**config.mk**
```make
export PLATFORM = ihp-sg13g2
export DESIGN_NAME = mem_access_unit
export DESIGN_NICKNAME = d
export VERILOG_FILES = /design/src/rtl/mem_access_unit.sv
export SDC_FILE = /design/constraint.sdc
export NUM_CORES = 1
export LEC_CHECK = 0
export BUFFER_PORTS_ARGS = -buffer_cell sg13g2_buf_2
export CAP_MARGIN = 25
export CORE_ASPECT_RATIO = 1.2
export CORE_MARGIN = 18
export CORE_UTILIZATION = 45
export DETAILED_ROUTE_END_ITERATION = 8
export GPL_TIMING_DRIVEN = 0
export PLACE_DENSITY = 0.76
export SYNTH_ARGS = -nofsm -noshare
export SYNTH_HDL_FRONTEND = slang
export SYNTH_SLANG_ARGS = --single-unit
```
**constraint.sdc**
```tcl
create_clock -name clock -period 1.5 [get_ports clock]
set_input_delay 0.225 -clock clock [delete_from_list [all_inputs] [get_ports clock]]
set_output_delay 0.225 -clock clock [all_outputs]
set_load 0.01 [all_outputs]
```
**src/rtl/mem_access_unit.sv**
```systemverilog
// Load/store unit between the MEM stage and a word-only data memory.
// Sub-word stores take a read-modify-write pass through the MERGE state.
module mem_access_unit #(
    parameter bit ALIGN_CHECK = 1'b1
) (
    input  logic        clock,
    input  logic        resetN,
    input  logic        memRead,
    input  logic        memWrite,
    input  logic [1:0]  size,
    input  logic        unsignedLoad,
    input  logic [31:0] byteAddr,
    input  logic [31:0] storeData,
    output logic [31:0] loadData,
    output logic        stall,
    output logic        alignError,
    output logic        errorSticky,
    output logic [31:0] errorAddr,
    output logic [31:0] memAddress,
    output logic [31:0] memWriteData,
    output logic        memWriteSign,
    output logic        memReadSign,
    input  logic [31:0] memReadData
);

    typedef enum logic {IDLE, MERGE} stateT;

    stateT       state;
    stateT       stateNext;
    logic [31:0] capWord;
    logic [29:0] capIndex;
    logic [1:0]  capLane;
    logic [1:0]  capSize;
    logic [15:0] capData;

    logic        isWord;
    logic        isHalf;
    logic        misaligned;
    logic        active;
    logic        doLoad;
    logic        doStore;
    logic        subStore;
    logic [7:0]  laneByte;
    logic [15:0] laneHalf;
    logic        extByte;
    logic        extHalf;
    logic [31:0] mergedWord;

    assign isWord = size[1];
    assign isHalf = (size == 2'b01);

    assign misaligned = ALIGN_CHECK &&
        ((isWord && (byteAddr[1:0] != 2'b00)) || (isHalf && byteAddr[0]));

    // Requests only act in IDLE and outside reset; MERGE ignores them.
    assign active     = resetN && (state == IDLE);
    assign alignError = active && (memRead || memWrite) && misaligned;
    assign doStore    = active && memWrite && !misaligned;
    assign doLoad     = active && memRead && !memWrite && !misaligned;
    assign subStore   = doStore && !isWord;

    assign laneByte = memReadData[{byteAddr[1:0], 3'b000} +: 8];
    assign laneHalf = memReadData[{byteAddr[1], 4'b0000} +: 16];
    assign extByte  = !unsignedLoad && laneByte[7];
    assign extHalf  = !unsignedLoad && laneHalf[15];

    always_comb begin
        loadData = 32'h0;
        if (doLoad) begin
            unique case (1'b1)
                isWord:  loadData = memReadData;
                isHalf:  loadData = {{16{extHalf}}, laneHalf};
                default: loadData = {{24{extByte}}, laneByte};
            endcase
        end
    end

    always_comb begin
        mergedWord = capWord;
        if (capSize == 2'b00) begin
            mergedWord[{capLane, 3'b000} +: 8] = capData[7:0];
        end else begin
            mergedWord[{capLane[1], 4'b0000} +: 16] = capData;
        end
    end

    always_comb begin
        stateNext    = IDLE;
        stall        = subStore;
        memReadSign  = doLoad || subStore;
        memWriteSign = doStore && isWord;
        memWriteData = storeData;
        memAddress   = {2'b00, byteAddr[31:2]};
        if (state == MERGE) begin
            // Reset during MERGE drops the pending write.
            memWriteSign = resetN;
            memWriteData = mergedWord;
            memAddress   = {2'b00, capIndex};
        end else if (subStore) begin
            stateNext = MERGE;
        end
    end

    always_ff @(posedge clock) begin
        if (!resetN) begin
            state       <= IDLE;
            errorSticky <= 1'b0;
            errorAddr   <= 32'h0;
            capWord     <= 32'h0;
            capIndex    <= 30'h0;
            capLane     <= 2'b00;
            capSize     <= 2'b00;
            capData     <= 16'h0;
        end else begin
            state <= stateNext;
            if (alignError) begin
                errorSticky <= 1'b1;
                if (!errorSticky) begin
                    errorAddr <= byteAddr;
                end
            end
            if (subStore) begin
                capWord  <= memReadData;
                capIndex <= byteAddr[31:2];
                capLane  <= byteAddr[1:0];
                capSize  <= size;
                capData  <= storeData[15:0];
            end
        end
    end

endmodule

```
**ihp-sg13g2_excerpts/config.mk**
```make
# Excerpt of ihp-sg13g2/config.mk
# The design's config.mk overrides what is set with ?=.
export DONT_USE_CELLS += \
sg13g2_lgcp_1 \
sg13g2_sighold \
sg13g2_slgcp_1 \
sg13g2_dfrbp_2
export CORE_MARGIN ?= 17.5
export PLACE_DENSITY ?= 0.65
export MIN_ROUTING_LAYER    ?= Metal2
export MAX_ROUTING_LAYER    ?= Metal5
```
**ihp-sg13g2_excerpts/tech.lef**
```lef
# Excerpt of ihp-sg13g2/lef/sg13g2_tech.lef
LAYER Metal2
  TYPE ROUTING ;
  DIRECTION VERTICAL ;
  PITCH 0.48 ;
  WIDTH 0.20 ;
END Metal2
LAYER Metal3
  TYPE ROUTING ;
  DIRECTION HORIZONTAL ;
  PITCH 0.42 ;
  WIDTH 0.20 ;
END Metal3
LAYER Metal4
  TYPE ROUTING ;
  DIRECTION VERTICAL ;
  PITCH 0.48 ;
  WIDTH 0.20 ;
END Metal4
LAYER Metal5
  TYPE ROUTING ;
  DIRECTION HORIZONTAL ;
  PITCH 0.42 ;
  WIDTH 0.20 ;
END Metal5
# Excerpt of ihp-sg13g2/lef/sg13g2_stdcell.lef
SITE CoreSite
  CLASS CORE ;
  SIZE 0.48 BY 3.78 ;
END CoreSite
```
**ihp-sg13g2_excerpts/setRC.tcl**
```tcl
# Excerpt of ihp-sg13g2/setRC.tcl
# kohm/um and pF/um, for estimates until the routed wires are extracted.
set_layer_rc -layer Metal2 -resistance 2.53519E-03 -capacitance 1.69121E-04
set_layer_rc -layer Metal3 -resistance 1.54329E-03 -capacitance 1.82832E-04
set_layer_rc -layer Metal4 -resistance 6.31424E-04 -capacitance 1.66454E-04
set_layer_rc -layer Metal5 -resistance 6.84051E-04 -capacitance 8.57431E-05
set_wire_rc -signal -resistance 2.07259E-03 -capacitance 1.73072E-04
set_wire_rc -clock -resistance 2.48603E-03 -capacitance 1.44812E-04
```
**ihp-sg13g2_excerpts/cells.lib**
```liberty
/* Excerpt of the cell library that the flow read, with its values unchanged. Cells: for some kinds
   of gate, the type with the most total area after synthesis (run 1). Some cells of the worst setup
   path after layout (run 1) are included. Some of that path's arcs have their delay table, with
   only the index points near the path's slews and loads. Where several tables fit an arc's edges,
   the slowest sets its delay; tables that set no delay on this path are left out. Further tables
   are examples, with their first few index points only. Everything else is left out. */
/* ihp-sg13g2/lib/sg13g2_stdcell_typ_1p20V_25C.lib */
library (sg13g2_stdcell_typ_1p20V_25C) {
  delay_model : table_lookup;
  capacitive_load_unit (1,pf);
  leakage_power_unit : "1pW";
  time_unit : "1ns";
  voltage_unit : "1V";
  nom_temperature : 25;
  nom_voltage : 1.2;
  operating_conditions (sg13g2_stdcell_typ_1p20V_25C) {
    process : 1;
    temperature : 25;
    voltage : 1.2;
  }
  lu_table_template (TIMING_DELAY_7x7ds1) {
    variable_1 : input_net_transition;
    variable_2 : total_output_net_capacitance;
  }
  power_lut_template (passive_POWER_7x1ds1) {
    variable_1 : input_transition_time;
  }
  cell (sg13g2_a221oi_1) {
    area : 14.5152;
    pin (Y) {
      direction : "output";
      function : "!((A1*A2)+(B1*B2)+C1)";
      timing () {
        related_pin : "A1";
        timing_sense : negative_unate;
        timing_type : combinational;
        when : "(A2 * !B1 * !B2 * !C1)";
        cell_fall (TIMING_DELAY_7x7ds1) {
          index_1 ("0.0186, 0.0966");
          index_2 ("0.001, 0.0234");
          values ( \
            "0.0513112, 0.151401", \
            "0.0874307, 0.193523" \
          );
        }
      }
    }
    pin (A1) {
      direction : "input";
      capacitance : 0.00296655;
    }
    pin (A2) {
      direction : "input";
      capacitance : 0.00300247;
    }
    pin (B1) {
      direction : "input";
      capacitance : 0.00292453;
    }
    pin (B2) {
      direction : "input";
      capacitance : 0.00302059;
    }
    pin (C1) {
      direction : "input";
      capacitance : 0.0028559;
    }
  }
  cell (sg13g2_and2_1) {
    area : 9.072;
    cell_leakage_power : 137.61;
    pin (X) {
      direction : "output";
      function : "(A*B)";
    }
    pin (A) {
      direction : "input";
      capacitance : 0.00254256;
    }
    pin (B) {
      direction : "input";
      capacitance : 0.00253612;
    }
  }
  cell (sg13g2_buf_2) {
    area : 9.072;
    pin (X) {
      direction : "output";
      function : "A";
      timing () {
        related_pin : "A";
        timing_sense : positive_unate;
        timing_type : combinational;
        cell_fall (TIMING_DELAY_7x7ds1) {
          index_1 ("0.0186, 0.0966, 0.174");
          index_2 ("0.001, 0.0468, 0.078");
          values ( \
            "0.0610477, 0.122568, 0.157706", \
            "0.0973287, 0.160149, 0.195372", \
            "0.121182, 0.185907, 0.221283" \
          );
        }
      }
    }
    pin (A) {
      direction : "input";
      capacitance : 0.00261926;
    }
  }
  cell (sg13g2_buf_8) {
    area : 23.5872;
    pin (X) {
      direction : "output";
      function : "A";
      timing () {
        related_pin : "A";
        timing_sense : positive_unate;
        timing_type : combinational;
        cell_fall (TIMING_DELAY_7x7ds1) {
          index_1 ("0.0186, 0.0966, 0.174");
          index_2 ("0.001, 0.1872");
          values ( \
            "0.0630408, 0.128584", \
            "0.100198, 0.166951", \
            "0.124937, 0.193854" \
          );
        }
      }
    }
    pin (A) {
      direction : "input";
      capacitance : 0.00856578;
    }
  }
  cell (sg13g2_dfrbpq_1) {
    area : 48.9888;
    cell_leakage_power : 510.516;
    pin (Q) {
      direction : "output";
      function : "IQ";
    }
    pin (CLK) {
      direction : "input";
      capacitance : 0.00276968;
      internal_power () {
        rise_power (passive_POWER_7x1ds1) {
          index_1 ("0.0186, 0.0966, 0.174");
          values ( \
            "0.0110468, 0.0106605, 0.0106869" \
          );
        }
      }
    }
    pin (D) {
      direction : "input";
      capacitance : 0.00141962;
    }
    pin (RESET_B) {
      direction : "input";
      capacitance : 0.00508666;
    }
    ff (IQ,IQN) {
      clear : "RESET_B'";
      clocked_on : "CLK";
      next_state : "D";
    }
  }
  cell (sg13g2_dfrbpq_2) {
    area : 50.8032;
    pin (Q) {
      direction : "output";
      function : "IQ";
      timing () {
        related_pin : "CLK";
        timing_sense : non_unate;
        timing_type : rising_edge;
        cell_fall (TIMING_DELAY_7x7ds1) {
          index_1 ("0.0186, 0.0966");
          index_2 ("0.001, 0.0468, 0.078");
          values ( \
            "0.166796, 0.229169, 0.264228", \
            "0.204373, 0.266674, 0.301771" \
          );
        }
      }
    }
    pin (CLK) {
      direction : "input";
      capacitance : 0.00277906;
    }
    pin (D) {
      direction : "input";
      capacitance : 0.00142328;
    }
    pin (RESET_B) {
      direction : "input";
      capacitance : 0.00513072;
    }
    ff (IQ,IQN) {
      clear : "RESET_B'";
      clocked_on : "CLK";
      next_state : "D";
    }
  }
  cell (sg13g2_mux2_1) {
    area : 18.144;
    cell_leakage_power : 246.339;
    pin (X) {
      direction : "output";
      function : "(!S*A0)+(S*A1)";
    }
    pin (A0) {
      direction : "input";
      capacitance : 0.00278055;
    }
    pin (A1) {
      direction : "input";
      capacitance : 0.00288461;
    }
    pin (S) {
      direction : "input";
      capacitance : 0.00505031;
    }
  }
  cell (sg13g2_or3_1) {
    area : 12.7008;
    pin (X) {
      direction : "output";
      function : "(A+B+C)";
      timing () {
        related_pin : "A";
        timing_sense : positive_unate;
        timing_type : combinational;
        cell_fall (TIMING_DELAY_7x7ds1) {
          index_1 ("0.0186, 0.0966");
          index_2 ("0.001, 0.0234");
          values ( \
            "0.132965, 0.207909", \
            "0.159973, 0.235072" \
          );
        }
      }
    }
    pin (A) {
      direction : "input";
      capacitance : 0.00259423;
    }
    pin (B) {
      direction : "input";
      capacitance : 0.00252763;
    }
    pin (C) {
      direction : "input";
      capacitance : 0.00240308;
    }
  }
}
```
-- Yosys cells after proc, flatten, opt, wreduce, memory -nomap -nowiden
Index checks and enable logic that the tools add are counted.
Widths: inputs -> output; s select.
- add/subtract/negate cells: 2
- equality and inequality tests: 1
- shifts and indexed selects: 6
- multiplexer cells: 9
- bitwise operators: 3
- reduce and logical (&&, ||, !) cells: 25
- operator list (operator ; number):
    $mux 32 ; 3
    $bwmux 32 ; 2
    $pmux 32 s2 ; 1
    $shift 16x7->32 const A ; 1
    $shift 8x7->32 const A ; 1
    $shiftx 16x7->32 ; 1
    $shiftx 32x6->16 ; 1
    $shiftx 32x6->8 ; 1
    $shiftx 8x7->32 ; 1
    $mux 30 ; 1
    $logic_and 1x1->1 ; 14
    $neg 5->7 ; 2
    $logic_not 1->1 ; 4
    $logic_or 1x1->1 ; 3
    $not 1->1 ; 3
    $eq 2x1->1 const B ; 1
    $logic_not 2->1 ; 1
    $mux 1 ; 2
    $reduce_and 2->1 ; 1
    $reduce_bool 2->1 ; 1
    $reduce_or 2->1 ; 1
- flip-flop bits (word level): 116
- input port bits: 103
- logic and storage cells: 54

-- Longest topological paths before layout
Gate-level depths: netlist (run 1).
- depth in word-level cells: 7
- mapped depth: 8
- mapped depth without buffers: 4

-- Least setup slack after synthesis (run 1)
Ideal clock, no wire load.
- kind: input to register
- start: input resetN
- end: register errorAddr[1]
- library setup time: 0.122 ns
- data arrival time: 1.022 ns
- data required time: 1.378 ns
- slack: 0.356 ns
- stages on the path: 7
- buffers on the path: 3
- cells stage by stage: buf_8 nand2b_2 nor4_2 nor2b_2 buf_8 buf_16 mux2_1
- cells in the longest elaborated chain, start to end: 4
- ends and longest elaborated chain (what ; RTL line ; source):
    from (decl) ; 7 ; input logic resetN,
    $logic_and 1x1->1 ; 56 ; assign active = resetN && (state == IDLE);
    $logic_and 1x1->1 (2 in a row) ; 57 ; assign alignError = active && (memRead || memWrite) && misaligned;
    via alignError ; 16 ; output logic alignError,
    $reduce_and 2->1 (no line) ; - ;
    to (signal assigned) ; 119 ; errorAddr <= byteAddr;
    to (decl) ; 18 ; output logic [31:0] errorAddr,
The timed path passes the listed nets, and every way through them passes these cells.
A chain may end at the register's enable or synchronous reset.

-- Worst setup path after layout (run 1)
- start: register capSize[1]
- end: output memWriteData[8]
- cells in the longest elaborated chain, start to end: 3
- ends and longest elaborated chain (what ; RTL line ; source):
    from (decl) ; 33 ; logic [1:0] capSize;
    from (signal assigned) ; 126 ; capSize <= size;
    $logic_not 2->1 ; 80 ; if (capSize == 2'b00) begin
    $mux 32 ; 80 ;
    $mux 32 ; 94 ; if (state == MERGE) begin
    to (decl) ; 20 ; output logic [31:0] memWriteData,
No other way between the ends.

-- Use of the excerpt's cells after synthesis (run 1)
- cells by type (cell type ; number ; area of all instances (um2)):
    dfrbpq_1 ; 116 ; 5682.7
    mux2_1 ; 178 ; 3229.6
    and2_1 ; 119 ; 1079.6
    a221oi_1 ; 19 ; 275.8
    buf_8 ; 11 ; 259.5
    buf_2 ; 11 ; 99.8
    or3_1 ; 1 ; 12.7
    types not in the excerpt (27) ; 247 ; 2356.6
    total ; 702 ; 12996.2

-- Slew, load and delay along the final worst setup path (run 1)
Loads are pin plus wire capacitance. Wire resistance can move a delay away from a plain table lookup.
- kind: register to output
- launch clock arrival: 0.3608 ns
- arc by arc (cell type ; pins ; edge in and out ; wire delay to the input (ns) ; slew at the input (ns) ; load capacitance (pF) ; arc delay (ns)):
    dfrbpq_2 ; CLK->Q ; rise->fall ; 0.0000 ; 0.0229 ; 0.0205 ; 0.1952
    buf_8 ; A->X ; fall->fall ; 0.0004 ; 0.0441 ; 0.0173 ; 0.0809
    or3_1 ; A->X ; fall->fall ; 0.0004 ; 0.0228 ; 0.0211 ; 0.2015
    a21oi_2 ; A1->Y ; fall->rise ; 0.0003 ; 0.0916 ; 0.0390 ; 0.1838
    buf_1 ; A->X ; rise->rise ; 0.0012 ; 0.1829 ; 0.0049 ; 0.1170
    a221oi_1 ; A1->Y ; rise->fall ; 0.0001 ; 0.0354 ; 0.0045 ; 0.0749
    buf_2 ; A->X ; fall->fall ; 0.0000 ; 0.0874 ; 0.0176 ; 0.1156
- data arrival time: 1.3325 ns
- data required time: 1.2750 ns
- slack: -0.0575 ns

==> flow_summary.toml, run 1 <==
[synthesis]
synth.largest_area_cell = "dfrbpq_1"
synth_warnings = 1
synth_top_cell_area_share_pct = 43.7
synth_seq_cells = 116
seq_area_frac_synth_pct = 43.7
synthTopCellsByArea = "dfrbpq_1, mux2_1, and2_1"
syn-cell-area_um2 = 13000
synth_cell_types = 34
avgSynthCellArea_um2 = 18.5
netlist_instances = 702

[drt]
antenna_left = 0
drc_errors = 0
wl_mm = 35.4
wl_metal4_mm = 2.12
drtIter0Drc = 443
metal2_length_mm = 19.2
metal3WireLength_mm = 14.1
dr.pass1.iters = 4
top_layer = "Metal4"
vias = 6597
vias_per_cell = 5.61
avgRoutedWirePerCell_um = 30.1

[global_route]
grt_pass1_vias = 6703
grt_overflow_total = 0
grt_max_degree = 17
grt_use_total_pct = 10.8
antenna_found_initial = 0
grt_pass1_wl_mm = 50.3

[critical_path]
path_class = "reg2out"
crit_path_end = "memWriteData[8]"
critical_path.startpoint = "capSize[1]$_SDFFE_PN0P_"
setup.worst_path.end_class = "primary output"
startpoint_type = "register"
r2r-end = "capData[1]$_SDFFE_PN0P_"
crit_fanout = 8
rrSetupSlack_ps = 90
r2r-start = "state$_SDFF_PP0_"
rr_worst_depth = 9
required_ps = 1270
critPathArrivalTime_ps = 1330

[sta]
layout_setup_ws_ps = -57.5
maxSlewViolCount = 0
max_freq_mhz = 642
drv_fanout = 1
rsz0062_at_grt = "yes"
worst_pin_slew_ps = 296
period_share_pct = 104
period_needed_ps = 1560
relSlewSlack_pct = 88.2
hold_viol = 0
finalSetupViolCount = 15
finClkSkew_ps = 7.23

[floorplan]
rows = 49
num_tap_cells = 0
io_pins = 236
design.core.area_um2 = 28600
start_util_pct = 45.4
die_x_um = 191
fp.dieH_um = 222
dieArea_um2 = 42500

[worst_hold_path]
hp-class = "in2reg"
hp-start = "byteAddr[15]"

[clock_network]
cts_buffer_depth = 3
clkTransAtPathRegs_ps = 20
cts_tree = "done"
htree_levels = 5
numCtsBuffers = 49
clock_latency_ps = 360
clockRootBuffer = "buf_8"
cts_num_sinks = 116

[run_status]
status = "finished, violations left"
violations = "fanout limit, setup timing"

[placement]
place_congestion = 0.574
placedCellCount = 1095
io_buffers = 229
dpl.hpwl_mm = 28.2

[cells_and_area]
final.fill_count = 1406
fin_cells = 1176
synthToLayoutAreaGrowth_pct = 43.4
diodes = 0
mostFrequentLayoutCell = "buf_2"
layout_common_cells = "buf_2, mux2_1, and2_1"
drive_gt1_share_pct = 32.4
final_nets = 1269

[power_and_ir_drop]
total_power_w = 0.00989
power_density_nw_per_um2 = 531
vdd_drop_max_uv = 7820
p_leak_nw = 784

[job]
drv_cap = 0
[worst max-delay path, stage by stage (launching register included)]
cell and delay (ps):
dfrbpq_2 200, buf_8 80, or3_1 200, a21oi_2 180, buf_1 120, a221oi_1 70, buf_2 120
[worst min-delay path by stage]
stage | endpoint | depth (start not counted) | slack (ps)
final | errorAddr[15]$_SDFFE_PN0P_ | 2 | 70
after global routing | errorAddr[20]$_SDFFE_PN0P_ | 2 | 40
after CTS | errorAddr[15]$_SDFFE_PN0P_ | 2 | 40
after detailed placement | capSize[1]$_SDFFE_PN0P_ | 1 | 310
after global placement | capSize[1]$_SDFFE_PN0P_ | 1 | 290
after floorplan | capSize[1]$_SDFFE_PN0P_ | 1 | 280
[where the power goes]
part           total [W]  internal, W  switching, W
clock network    0.00442      0.00318       0.00124
logic            0.00107     0.000566      0.000503
registers        0.00441      0.00436     0.0000486
total            0.00989      0.00810       0.00179
[cell families (layout without fill, tap and decap cells)]
family | count (synthesis) | count (layout) | share of synthesized area (%)
buffers and inverters | 87 | 445 | 7.54
multiplexers | 178 | 178 | 24.9
other | 2 | 118 | 0.112
flip-flops | 116 | 116 | 43.7
AND/OR/NAND/NOR | 217 | 217 | 15.2
AO/OA/AOI/OAI | 102 | 102 | 8.60
[state kept, by name (all words and copies together), names as in the netlist]
signal       flops
capData         16
capWord         32
capLane          2
capSize          2
errorSticky      1
capIndex        30
state            1
errorAddr       32
[cell usage after synthesis]
cell	instances
a21o_1	14
a21oi_1	39
a21oi_2	4
a221oi_1	19
a22oi_1	9
and2_1	119
and3_1	5
buf_1	29
buf_16	4
buf_2	11
buf_4	6
buf_8	11
dfrbpq_1	116
inv_1	26
mux2_1	178
nand2_1	22
nand2b_1	3
nand2b_2	1
nand3_1	8
nand3b_1	7
nand4_1	2
nor2_1	26
nor2_2	1
nor2b_1	9
nor2b_2	3
nor3_1	3
nor4_1	2
nor4_2	1
o21ai_1	17
or2_1	3
or3_1	1
or4_1	1
tiehi	1
tielo	1
[stage by stage]
stage	util (%)	instance area [um^2]	hold slack (ps)	TNS [ps]	setup WS [ps]
floorplan	-	13800	279	0	356
global placement	55.6	15900	295	0	114
detailed placement	56.8	16300	306	-14710	-301
CTS	64.1	18400	41.0	-42.9	-12.8
global route	65.1	18600	36.0	-2920	-134
finish	65.1	18600	67.1	-407	-57.5
[cell type report]
cell class | instances | area [um^2] | share of cell area, %
tie cells | 118 | 856 | 4.59
clock buffers | 49 | 1500 | 8.07
plain buffers | 58 | 962 | 5.16
clock inverters | 12 | 65.3 | 0.350
inverters | 26 | 149 | 0.798
repair buffers | 300 | 3000 | 16.1
multi-input cells | 497 | 6410 | 34.4
flip-flops and latches | 116 | 5690 | 30.5
[what timing repair did]
action	CTS	global route
endpoints found under the setup margin	136	108
pin swaps	11	22
hold buffers	0	0
setup buffers	11	12
gates resized for setup	80	31
[per-layer routing]
metal,global-route usage (%),vias to the layer above
Metal1,-,3340
Metal2,28.9,2994
Metal3,15.1,263
Metal4,0.861,0
Metal5,0,-
Power figures use the tool's default switching activity.
==> run 2, diff against run 1 <==
Settings changed: CORE_MARGIN 18 to 20, HOLD_SLACK_MARGIN from default to 0.06.
==> run 2 against run 1 <==
Compared with the run above:
- the flow still finishes with violations (fanout limit, setup timing)
- first-iteration DRC count up 7.0%
- final area up 3.3%
- sequential power about the same
- combinational power up 7%
- largest cell class unchanged
==> flow_summary.toml, run 2 (synthesis gave the netlist of run 1 again) <==
[drt]
drtIter0Drc = 474
vias = 6768
dr.pass1.iters = 4
wl_mm = 37.1
drc_errors = 0
vias_per_cell = 5.63
antenna_left = 0
avgRoutedWirePerCell_um = 30.8

[placement]
io_buffers = 229
dpl.hpwl_mm = 28.5
placedCellCount = 1095
pre_cts_ws_ps = -282
place_congestion = 0.582

[critical_path]
required_ps = 1270
path_class = "reg2out"
cp_common_cell = "buf_8"
path_cells = "nor2_2, buf_8, a21oi_2, buf_8, mux2_1, mux2_1, buf_8"
cpMaxStageDelayCell = "dfrbpq_2"
crit_buf_inv = 3
critPathArrivalTime_ps = 1300
cp_top_family = "multiplexers"
startpoint_type = "register"
crit_fanout = 8
crit_path_max_incr_delay_ps = 190
setup.worst_path.end_class = "primary output"

[floorplan]
fp.dieH_um = 226
design.core.area_um2 = 28000
die_x_um = 195
rows = 48
num_tap_cells = 0
dieArea_um2 = 44100
start_util_pct = 46.3
io_pins = 236

[global_route]
grt_pass1_vias = 6833
grt-busiest-layer = "Metal2"
grt_max_degree = 17
antenna_found_initial = 0
grt_use_metal3_pct = 15.1
use_metal2_pct = 29.8
grt_overflow_total = 0
grt_pass1_wl_mm = 53.0
grt.metal4_usage_pct = 0.657
grt_use_total_pct = 10.9

[clock_network]
clkTransAtPathRegs_ps = 20
clockRootBuffer = "buf_8"
numCtsBuffers = 49
htree_levels = 5
cts_tree = "done"
clock_latency_ps = 370
cts_buffer_depth = 3
cts_num_sinks = 116

[cells_and_area]
synthToLayoutAreaGrowth_pct = 48.2
fin_cells = 1203
mostFrequentLayoutCell = "buf_2"
diodes = 0
reg_top3 = "capWord: 32 flops, errorAddr: 32 flops, capIndex: 30 flops"
drive_gt1_share_pct = 32.7
layout_common_cells = "buf_2, mux2_1, and2_1"
final_nets = 1296

[sta]
drv_fanout = 1
rsz0062_at_grt = "yes"
finalSetupViolCount = 6
worst_pin_slew_ps = 313
layout_setup_ws_ps = -29.2
period_share_pct = 102
period_needed_ps = 1530
hold_viol = 0
finClkSkew_ps = 10.4
maxSlewViolCount = 0
relSlewSlack_pct = 87.5
max_freq_mhz = 654

[job]
drv_cap = 0

[run_status]
status = "finished, violations left"
violations = "fanout limit, setup timing"

[worst_hold_path]
hp-class = "in2reg"

[power_and_ir_drop]
total_power_w = 0.0100
p_leak_nw = 726
vdd_drop_max_uv = 6040
power_density_nw_per_um2 = 520
==> run 2: final timing paths <==
path,start,endpoint,slack (ps),cells past startpoint
min reg2reg,errorAddr[19]$_SDFFE_PN0P_,errorAddr[19]$_SDFFE_PN0P_,380,2
min,byteAddr[30],errorAddr[30]$_SDFFE_PN0P_,80,2
max reg2reg,state$_SDFF_PP0_,errorAddr[30]$_SDFFE_PN0P_,70,7
max,capSize[1]$_SDFFE_PN0P_,memWriteData[7],-30,7
==> run 2: worst reg2reg max path: cells and delay by family (launching register included) <==
family,cells,stage delay [ps]
multiplexers,1,220
flip-flops,1,190
AND/OR/NAND/NOR,3,510
buffers and inverters,3,410
==> run 2: cell type report <==
class,instances,area (um^2)
inverters,26,149
tie cells,118,856
clock buffers,49,1500
plain buffers,59,1010
repair buffers,326,3520
clock inverters,12,65.3
multi-input cells,497,6470
fillers,1282,8780
flip-flops and latches,116,5690
==> run 2: repair_timing <==
| action | CTS | global route |
|---|---|---|
| hold buffers | 26 | 1 |
| setup buffers | 17 | 5 |
| pin swaps | 9 | 15 |
| endpoints found under the setup margin | 137 | 61 |
| gates resized for setup | 82 | 42 |
| hold endpoints to repair | 26 | 1 |
==> run 2: where the power goes <==
group / internal, W / switching [W] / total, W
Sequential: 0.00436 / 0.0000489 / 0.00441
Combinational: 0.000616 / 0.000521 / 0.00114
Clock: 0.00318 / 0.00129 / 0.00446
Total: 0.00816 / 0.00185 / 0.0100
==> run 2: routing by layer <==
layer	share of wire (%)	wire, um	up-vias
Metal5	0.086	32	-
Metal4	5.3	1970	4
Metal2	55	20400	3084
Metal1	-	-	3407
Metal3	39	14600	273
==> run 2: through the flow <==
step	hold WS [ps]	setup TNS, ps	utilization, %	cell area, um^2
2_1_floorplan	279	0	-	13800
3_3_place_gp	293	0	56.8	15900
3_5_place_dp	305	-14430	58.0	16300
4_1_cts	60.1	-8.17	67.3	18900
5_1_grt	66.9	-2480	68.7	19300
6_report	81.5	-67.8	68.7	19300
==> run 3, diff against run 2 <==
Settings changed: ABC_AREA from default to 1, PLACE_DENSITY 0.76 to 0.69.
Clock period 1.5 ns to 1.7 ns, I/O delays scaled along.
==> run 3 against run 2 <==
Compared with the run above:
- the run ends with fanout limit unresolved
- clock power shrank 12%
- area after synthesis grew 13%
- final area grew 5.5%
- utilization shrank 4.7 points
- sequential cell count is the same
- setup slack gained 92 ps
- first-iteration DRC count grew 16%
- die area grew 10%
- sequential share of layout area shrank 1.6 points
- critical endpoint is now loadData[21]
- largest cell class unchanged
==> flow_summary.toml, run 3 <==
[synthesis]
synthTopCellsByCount = "nand2_1, inv_1, dfrbpq_1"
yosysMostFrequentCell = "nand2_1"
synth_comb_area_leader = "simple AND/OR/NAND/NOR gates"
syn-cell-area_um2 = 14700
avgSynthCellArea_um2 = 12.5
synthSimpleGateAreaFrac_pct = 38.2
seq_area_frac_synth_pct = 38.7
synth_top_cell_area_share_pct = 38.7
ys.flop_type = "dfrbpq_1"
synth.largest_area_cell = "dfrbpq_1"
netlist_instances = 1175
synth_mux_area_share_pct = 0
synth_seq_cells = 116
synth_cell_types = 22
synthTopCellsByArea = "dfrbpq_1, nand2_1, nand4_1"
synth_xor_area_share_pct = 0
synth-compound-area-share_pct = 11.5
synth_warnings = 1

[global_route]
grt_overflow_total = 0
grt_max_degree = 17
grt_pass1_wl_mm = 63.1
grt_use_total_pct = 11.3
antenna_found_initial = 0
grt_pass1_vias = 9141

[sta]
period_needed_ps = 1640
hold_viol = 0
tns_ps = 0
finClkSkew_ps = 9.00
finalSetupViolCount = 0
max_freq_mhz = 611
worst_pin_slew_ps = 255
relSlewSlack_pct = 89.8
drv_fanout = 1
maxSlewViolCount = 0
period_share_pct = 96.3
rsz0062_at_grt = "yes"
hold_slack_ps = 132

[floorplan]
start_util_pct = 46.2
num_tap_cells = 0
design.core.area_um2 = 31700
fp.dieH_um = 238
die_x_um = 205
rows = 51
dieArea_um2 = 48700
io_pins = 236

[critical_path]
required_ps = 1440
startpoint_type = "primary input"
cp_common_cell = "buf_8"
path_cells = "buf_8, buf_8, nor2_2, inv_2, nand2_2, buf_8, buf_8, nand4_1, buf_4, buf_8, buf_8, a21oi_1, buf_2"
cpMaxStageDelayCell = "buf_4"
setup.worst_path.end_class = "primary output"
crit_fanout = 8
crit_path_max_incr_delay_ps = 150
rrSetupSlack_ps = 340
critPathArrivalTime_ps = 1380
path_class = "in2out"

[run_status]
status = "finished, violations left"
violations = "fanout limit"

[cells_and_area]
synthToLayoutAreaGrowth_pct = 38.5
diodes = 0
drive_gt1_share_pct = 26.6
reg_top3 = "capWord: 32 flops, errorAddr: 32 flops, capIndex: 30 flops"
fin_cells = 1689
layout_common_cells = "buf_2, nand2_1, buf_1"
final_nets = 1782
final.fill_count = 1791
mostFrequentLayoutCell = "buf_2"

[clock_network]
cts_num_sinks = 116
clockRootBuffer = "buf_8"
hold_buffers = 0
cts_tree = "done"
htree_levels = 5
clock_latency_ps = 370
cts_buffer_depth = 3
numCtsBuffers = 49
clkTransAtPathRegs_ps = 20

[drt]
antenna_left = 0
vias = 9265
metal3WireLength_mm = 18.9
wl_metal4_mm = 2.40
drtIter0Drc = 548
vias_per_cell = 5.49
drc_errors = 0
wl_mm = 42.6
dr.pass1.iters = 4
metal2_length_mm = 21.3
avgRoutedWirePerCell_um = 25.2

[power_and_ir_drop]
p_leak_nw = 828
pwr-share-comb_pct = 12.1
p_clk_share_pct = 44.0
switching_share_pct = 20.0
switchingPower_w = 0.00179
power_density_nw_per_um2 = 439
vdd_drop_max_uv = 16100
pwr-share-seq_pct = 43.9
p_int_w = 0.00713

[job]
drv_cap = 0

[worst_hold_path]
hp-class = "in2reg"

[placement]
place_congestion = 0.605
placedCellCount = 1616
io_buffers = 231
dpl.hpwl_mm = 34.6
[run 3: cell types whose count changed after synthesis, sizes merged, moves of 28 or more]
cell	change
nand2	+228
mux2	-178
nor2	+155
and2	-119
inv	+95
nand4	+78
o21ai	+48
nand3	+43
buf	+40
nor2b	+37
a21oi	+34
nand2b	+31
a22oi	+28
[run 3: kinds of logic after synthesis]
logic type,count (synthesis)
flip-flops,116
AO/OA/AOI/OAI,179
AND/OR/NAND/NOR,656
other,2
buffers and inverters,222
[run 3: per-layer routing]
layer   GRT usage, %  vias to the layer above  share of wire, %
Metal5             0                        -                 0
Metal4         0.508                        0               5.6
Metal3          17.9                      323                44
Metal2          28.0                     4148                50
Metal1             -                     4794                 -
[run 3: cell type report]
class,instances,area (um^2),share of cell area [%]
tie cells,118,856,4.21
multi-input cells,835,7390,36.4
repair buffers,339,3080,15.2
flip-flops and latches,116,5690,28.0
inverters,121,684,3.37
plain buffers,99,1060,5.20
clock buffers,49,1500,7.40
clock inverters,12,65.3,0.321
[run 3: final timing paths]
| check | depth (start not counted) | endpoint | startpoint |
|---|---|---|---|
| hold / removal | 3 | errorSticky$_SDFFE_PN0P_ | resetN |
| hold reg to reg | 2 | capSize[1]$_SDFFE_PN0P_ | capSize[1]$_SDFFE_PN0P_ |
| setup / recovery | 13 | loadData[21] | size[1] |
| setup reg to reg | 11 | capWord[26]$_SDFFE_PN0P_ | state$_SDFF_PP0_ |
[run 3: critical path: cells and delay by family]
family	cells	cell delay [ps]
buffers and inverters	9	760
and+or+nand+nor	3	270
AOI/OAI and AO/OA	1	80
[run 3: timing repair]
action | CTS | global route
setup buffers | 5 | 9
pin swaps | 5 | 8
resized for setup | 41 | 41
hold endpoints to repair | 0 | 0
endpoints found under the setup margin | 132 | 75
gates cloned | 0 | 0
[run 3: metrics by stage]
step                worst slack, ps  total power, W  cell area (um^2)  util (%)
detailed placement             -653         0.00497             18300      57.6
CTS                            5.92         0.00891             20000      63.1
floorplan                       431         0.00452             15500         -
finish                         62.7         0.00891             20300      64.0
global route                  -8.41         0.00922             20300      64.0
global placement                103         0.00491             17600      55.5
[run 3: power by group through the flow]
stage          combinational [W]  sequential (W)  clock (W)
2_1_floorplan           0.000591         0.00393          0
3_3_place_gp            0.000970         0.00394          0
3_5_place_dp             0.00103         0.00394          0
4_1_cts                  0.00105         0.00391    0.00395
5_1_grt                  0.00119         0.00392    0.00411
6_report                 0.00108         0.00391    0.00392
